## src/rtl/ttl_pkg.sv

```systemverilog
// Shared types for the 74x259-style addressable latch with serial loader:
// sequencer states and the {CLR_n, G_n} direct-mode encoding.
package ttl_pkg;

  typedef enum logic [1:0] {
    IDLE = 2'b00,
    LOAD = 2'b01,
    DONE = 2'b10
  } seq_state_e;

  // Index is {CLR_n, G_n}; both controls are active low.
  typedef enum logic [1:0] {
    MODE_DEMUX  = 2'b00,
    MODE_CLEAR  = 2'b01,
    MODE_LATCH  = 2'b10,
    MODE_MEMORY = 2'b11
  } mode_e;

endpackage

```

## src/rtl/ttl74x259_core.sv

```systemverilog
// WIDTH-bit latch bank: optional clear of all bits, then optional single-bit
// write. Clear plus write gives the demux behaviour.
module ttl74x259_core
  import ttl_pkg::*;
#(
  parameter int WIDTH     = 8,
  parameter int SEL_WIDTH = $clog2(WIDTH)
) (
  input  logic                 clk,
  input  logic                 rst,
  input  logic [SEL_WIDTH-1:0] wr_addr,
  input  logic                 wr_data,
  input  logic                 wr_en,
  input  logic                 clr_others,
  output logic [WIDTH-1:0]     q
);

  logic [WIDTH-1:0] q_q;
  logic [WIDTH-1:0] q_d;

  // Next bank value: clear first so a simultaneous write survives.
  always_comb begin
    q_d = q_q;
    if (clr_others) begin
      q_d = {WIDTH{1'b0}};
    end else begin
      q_d = q_q;
    end
    if (wr_en) begin
      q_d[wr_addr] = wr_data;
    end else begin
      q_d[wr_addr] = q_d[wr_addr];
    end
  end

  // Bank register with synchronous reset.
  always_ff @(posedge clk) begin
    if (rst) begin
      q_q <= {WIDTH{1'b0}};
    end else begin
      q_q <= q_d;
    end
  end

  assign q = q_q;

endmodule

```

## src/rtl/ttl74x259_seq.sv

```systemverilog
// Addressable latch with a direct (74x259) port and an LSB-first serial
// loader; the top holds the sequencer, bit counter and core-input steering.
module ttl74x259_seq
  import ttl_pkg::*;
#(
  parameter int WIDTH     = 8,
  localparam int SEL_WIDTH = $clog2(WIDTH)
) (
  input  logic                 clk,
  input  logic                 rst,
  input  logic [SEL_WIDTH-1:0] A,
  input  logic                 D,
  input  logic                 G_n,
  input  logic                 CLR_n,
  input  logic                 start,
  input  logic                 s_valid,
  input  logic                 s_data,
  output logic                 s_ready,
  output logic                 busy,
  output logic                 done,
  output logic [WIDTH-1:0]     Q
);

  localparam logic [SEL_WIDTH-1:0] CNT_LAST = SEL_WIDTH'(WIDTH - 1);
  localparam logic [SEL_WIDTH-1:0] CNT_ONE  = SEL_WIDTH'(1);

  seq_state_e           state_q, state_d;
  logic [SEL_WIDTH-1:0] cnt_q, cnt_d;
  logic                 s_ready_q, s_ready_d;
  logic                 busy_q, busy_d;
  logic                 done_q, done_d;

  logic [SEL_WIDTH-1:0] core_addr_s;
  logic                 core_data_s;
  logic                 core_wr_s;
  logic                 core_clr_s;
  mode_e                mode_s;

  assign mode_s = mode_e'({CLR_n, G_n});

  // Sequencer next state, bit counter, and core-input steering.
  always_comb begin
    state_d     = state_q;
    cnt_d       = cnt_q;
    core_addr_s = A;
    core_data_s = D;
    core_wr_s   = 1'b0;
    core_clr_s  = 1'b0;
    case (state_q)
      IDLE: begin
        case (mode_s)
          MODE_LATCH:  core_wr_s = 1'b1;
          MODE_DEMUX: begin
            core_wr_s  = 1'b1;
            core_clr_s = 1'b1;
          end
          MODE_CLEAR:  core_clr_s = 1'b1;
          MODE_MEMORY: core_wr_s = 1'b0;
          default:     core_wr_s = 1'b0;
        endcase
        if (start) begin
          state_d = LOAD;
          cnt_d   = {SEL_WIDTH{1'b0}};
        end else begin
          state_d = IDLE;
        end
      end
      LOAD: begin
        core_addr_s = cnt_q;
        core_data_s = s_data;
        core_wr_s   = s_valid;
        if (s_valid) begin
          cnt_d = cnt_q + CNT_ONE;
          if (cnt_q == CNT_LAST) begin
            state_d = DONE;
          end else begin
            state_d = LOAD;
          end
        end else begin
          cnt_d = cnt_q;
        end
      end
      DONE:    state_d = IDLE;
      default: state_d = IDLE;
    endcase
  end

  // Status flags are flopped from the next state so they carry no input path.
  always_comb begin
    s_ready_d = (state_d == LOAD);
    busy_d    = (state_d != IDLE);
    done_d    = (state_d == DONE);
  end

  // Sequencer, counter and status registers.
  always_ff @(posedge clk) begin
    if (rst) begin
      state_q   <= IDLE;
      cnt_q     <= {SEL_WIDTH{1'b0}};
      s_ready_q <= 1'b0;
      busy_q    <= 1'b0;
      done_q    <= 1'b0;
    end else begin
      state_q   <= state_d;
      cnt_q     <= cnt_d;
      s_ready_q <= s_ready_d;
      busy_q    <= busy_d;
      done_q    <= done_d;
    end
  end

  ttl74x259_core #(
    .WIDTH     (WIDTH),
    .SEL_WIDTH (SEL_WIDTH)
  ) u_core (
    .clk        (clk),
    .rst        (rst),
    .wr_addr    (core_addr_s),
    .wr_data    (core_data_s),
    .wr_en      (core_wr_s),
    .clr_others (core_clr_s),
    .q          (Q)
  );

  assign s_ready = s_ready_q;
  assign busy    = busy_q;
  assign done    = done_q;

endmodule
```

## config.mk

```make
export PLATFORM = ihp-sg13g2
export DESIGN_NAME = ttl74x259_seq
export DESIGN_NICKNAME = d
export VERILOG_FILES = /design/src/rtl/ttl_pkg.sv /design/src/rtl/ttl74x259_core.sv /design/src/rtl/ttl74x259_seq.sv
export SDC_FILE = /design/constraint.sdc
export NUM_CORES = 1
export LEC_CHECK = 0
export BUFFER_PORTS_ARGS = -buffer_cell sg13g2_buf_2
export CAP_MARGIN = 20
export CORE_AREA = 20 20 83 86
export DETAILED_ROUTE_END_ITERATION = 6
export DIE_AREA = 0 0 103 106
export HOLD_SLACK_MARGIN = 0.15
export SYNTH_ARGS = -nofsm -noshare
export SYNTH_HDL_FRONTEND = slang
export SYNTH_SLANG_ARGS = --single-unit
```

## constraint.sdc

```tcl
create_clock -name clk -period 1.8 [get_ports clk]
set_input_delay 0.09 -clock clk [delete_from_list [all_inputs] [get_ports clk]]
set_output_delay 0.09 -clock clk [all_outputs]
set_load 0.005 [all_outputs]
```

==> run summary <==
The flow ran to the end, and the final reports show no timing, DRC or antenna violations. Summed over all instances, the cell type with the most area after synthesis is sg13g2_dfrbpq_1. The type of the worst setup path is reg -> reg. The data arrival time of the critical path is 1270 ps. The count of non-filler cells in the finished layout is approximately 130. Traced cell by cell, the critical path runs through buf_1 -> nand3b_1 -> a221oi_1 -> nand2_1 -> a221oi_1. The floorplan step defined a die boundary enclosing 10,920 µm². Clock tree synthesis selected as its root buffer the cell sg13g2_buf_2. The count of buffering cells on the critical path with inverters included came out at 1. The share of the clock period used by the worst path is 0.6874. The total power density per cell area came out at around 330 nW/µm². The final count of negative-setup-slack endpoints came out at 0.

The total power consumption of the routed design is 0.5920 mW. After clock tree synthesis, the clock-pin slew on the worst setup and hold paths is 80 ps. The upper clock frequency limit is 0.8082 GHz. In this run the worst path has a maximum fanout of 8. In this run, distinct cell masters in the synthesized netlist total 22. The final number of hold-violating endpoints is 0. The placer congestion estimate is around 0.5. For this block, the initial DRC count from the detailed router was 43.

The die span in y came out at around 110 µm. The number of global-route vias before repair was between 700 and 800. The maximum number of pins on one net before global-route repair is 9. The total negative slack came out at 0 ps. The leftover overflow at the end of global routing came out at 0. The H-tree depth is 1. The final count of pins violating max slew came out at 0. The post-detailed-route count of antenna-violating nets is 0.

Setup repair after global routing left no endpoint under its margin. The mapped netlist covers 1452 µm². Dividing the detail-routed via count by the number of cells gives 5.773. The fill cell total of the finished layout came out at 231. The net total in the final layout came out at 141. The cell count after placement is approximately 120. The detail-routed net length per standard cell came out at 21.75 µm. The total global routing track utilization is 0.03651.

The worst-case vdd ir drop came out at about 6.2 mV. The number of warnings printed during yosys synthesis came out at 1. The routed via count is ~740.

The worst path required time is roughly 1800 ps. The first global-routing pass estimated 4399 µm of wire. After detailed routing, the total wire length is between 2000 and 3000 µm.

The die is 103 µm wide. The max-cap check violation count came out at 0. The number of clock buffers added by TritonCTS is 3. The maximum cell stage delay along the critical path came out at between 200 and 300 ps. The number of standard cells after synthesis is between 80 and 90. The endpoint type of the worst setup path is a register. The pin slew with the least headroom to its limit came out at 271.2 ps. By area the synthesized netlist is led by sg13g2_dfrbpq_1, sg13g2_a221oi_1, sg13g2_nand2_1. The leakage power is 130.3 nW. The logic depth of the worst path, buffers included came out at 5.

The depth of the worst register-to-register path is 5. Across the placement rows, the number of tap cells is 0. The number of placed I/O pins came out at 22.

The deepest clock path buffer count is 2. The dominant cell type by count on the critical path is sg13g2_a221oi_1. The number of placement rows is 16. The headroom to the max-slew limit came out at 0.8919. Gates resized during post-CTS repair numbered 0. The number of port buffers came out at 21. STA classifies the critical path startpoint as a register. The mean cell area of the mapped netlist came out at 16.68 µm². The minimum clock period came out at ~1200 ps. The final-layout worst hold slack came out at between 200 and 300 ps.

The post-detailed-placement half-perimeter wirelength came out at about 2300 µm. The sequential share of the synthesized area came out at 0.4725. The core area came out at around 3800 µm². The share of final-layout standard cells stronger than drive strength 1 came out at 0.2109. Between clock sinks in the finished design, the worst skew comes to between 3 and 4 ps. The area growth from synthesis to layout is 24.25%. In this design, the largest share of critical-path delay is due to compound AO/OA/AOI/OAI gates. The number of antenna violations at the first check in global routing came out at 0. The share of synthesized area in the top cell type comes to 0.4725. The repair_antennas step left the layout with diodes totalling 0. The residual DRC count came out at 0.

Counting every sink on the clock net gives 14. The number of cells on the worst hold path is 5. Among all stages on the critical path, the largest delay is contributed by sg13g2_a221oi_1. TritonCTS built the clock tree. The total iterations of the first detailed-routing run is 4. For this configuration, the core starts out at a cell density of 0.3846. The number of max-fanout violations in the final report came to 0.

The clock reaches the later pin of the worst-skew pair after 170 ps. The post-synthesis sequential element count came out at 14. The tightest min-delay check is of the in -> reg type.
-- worst register-to-register path: stages (launching register included) --
cell and delay, ps:
sg13g2_dfrbpq_1 270, sg13g2_buf_1 180, sg13g2_nand3b_1 130, sg13g2_a221oi_1 280
sg13g2_nand2_1 100, sg13g2_a221oi_1 130
-- logic make-up (layout without fill, tap and decap cells) --
kind of cell / count (synthesis) / count (layout) / synth area share
mux: 5 / 5 / 0.06375
buf+inv: 3 / 31 / 0.02500
simple gates: 47 / 47 / 0.2875
flops: 14 / 14 / 0.4725
other cells: 1 / 14 / 0.005000
compound gates: 17 / 17 / 0.1462
-- layer usage --
| layer | global-route usage | part of all wire | wire length (µm) |
|---|---|---|---|
| Metal2 | 0.09379 | 0.53 | 1475 |
| Metal3 | 0.05760 | 0.46 | 1284 |
| Metal4 | 0 | 0.0086 | 24 |
| Metal5 | 0 | 0 | 0 |
-- final cells by class --
type | count | area, µm² | area share
Multi-Input combinational cell | 69 | 722.1 | 0.4004
Inverter | 1 | 5.443 | 0.003018
Clock buffer | 3 | 27.22 | 0.01509
Timing Repair Buffer | 27 | 261.3 | 0.1449
Sequential cell | 14 | 685.8 | 0.3803
Tie cell | 14 | 101.6 | 0.05634
-- state kept, by name, indices dropped and copies added, names as in the netlist --
register / flops
u_core.q: 8
state_q: 2
cnt_q: 3
busy: 1
-- what timing repair did --
item	in CTS	in global routing
hold buffers	3	0
hold endpoints to repair	6	0
setup buffers	0	0
-- worst paths after layout --
check                                  from           to  slack, ps
worst max-delay path             state_q[0]  u_core.q[6]        560
worst min-delay path                   A[2]  u_core.q[4]        290
worst max register to register   state_q[0]  u_core.q[6]        560
worst min register to register  u_core.q[7]  u_core.q[7]        320
-- power breakdown --
part           internal, mW  switching (mW)  total, mW
sequential            0.428         0.00523      0.433
clock                0.0336          0.0572     0.0909
combinational        0.0324          0.0355     0.0679
-- through the flow --
step	setup WS, ps	area (µm²)	utilization
2_1_floorplan	790.6	1546	-
5_1_grt	454.5	1804	0.4779
3_5_place_dp	600.3	1727	0.4577
6_report	562.6	1804	0.4779
3_3_place_gp	659.7	1727	0.4577
4_1_cts	571.0	1804	0.4779
-- Yosys cell counts, drive strengths merged --
library cell and instances:
or3 1, a221oi 9, nand3b 5, dfrbpq 14, a22oi 3, a21o 1, and2 4, nand3 5
nor2 10, o21ai 3, mux2 5, buf 2, tiehi 1, nor3 3, nand4 1, nand2b 6
nand2 12, a21oi 1, inv 1
-- cell usage in the layout (no fill, tap or decap) --
master / count
sg13g2_dlygate4sd3_1: 3
sg13g2_nand2b_1: 5
sg13g2_nor2_1: 10
sg13g2_buf_1: 3
sg13g2_dfrbpq_1: 14
sg13g2_and2_1: 4
sg13g2_nand2_1: 12
sg13g2_inv_1: 1
sg13g2_mux2_2: 1
sg13g2_a21o_1: 1
sg13g2_nand2b_2: 1
sg13g2_buf_2: 24
sg13g2_a221oi_1: 9
sg13g2_or3_2: 1
sg13g2_nand4_1: 1
sg13g2_o21ai_1: 3
sg13g2_nand3_1: 5
sg13g2_tiehi: 14
sg13g2_nor3_1: 3
sg13g2_a21oi_1: 1
sg13g2_mux2_1: 4
sg13g2_nand3b_1: 5
sg13g2_a22oi_1: 3
No activity file was read; power rests on OpenSTA's default activity.
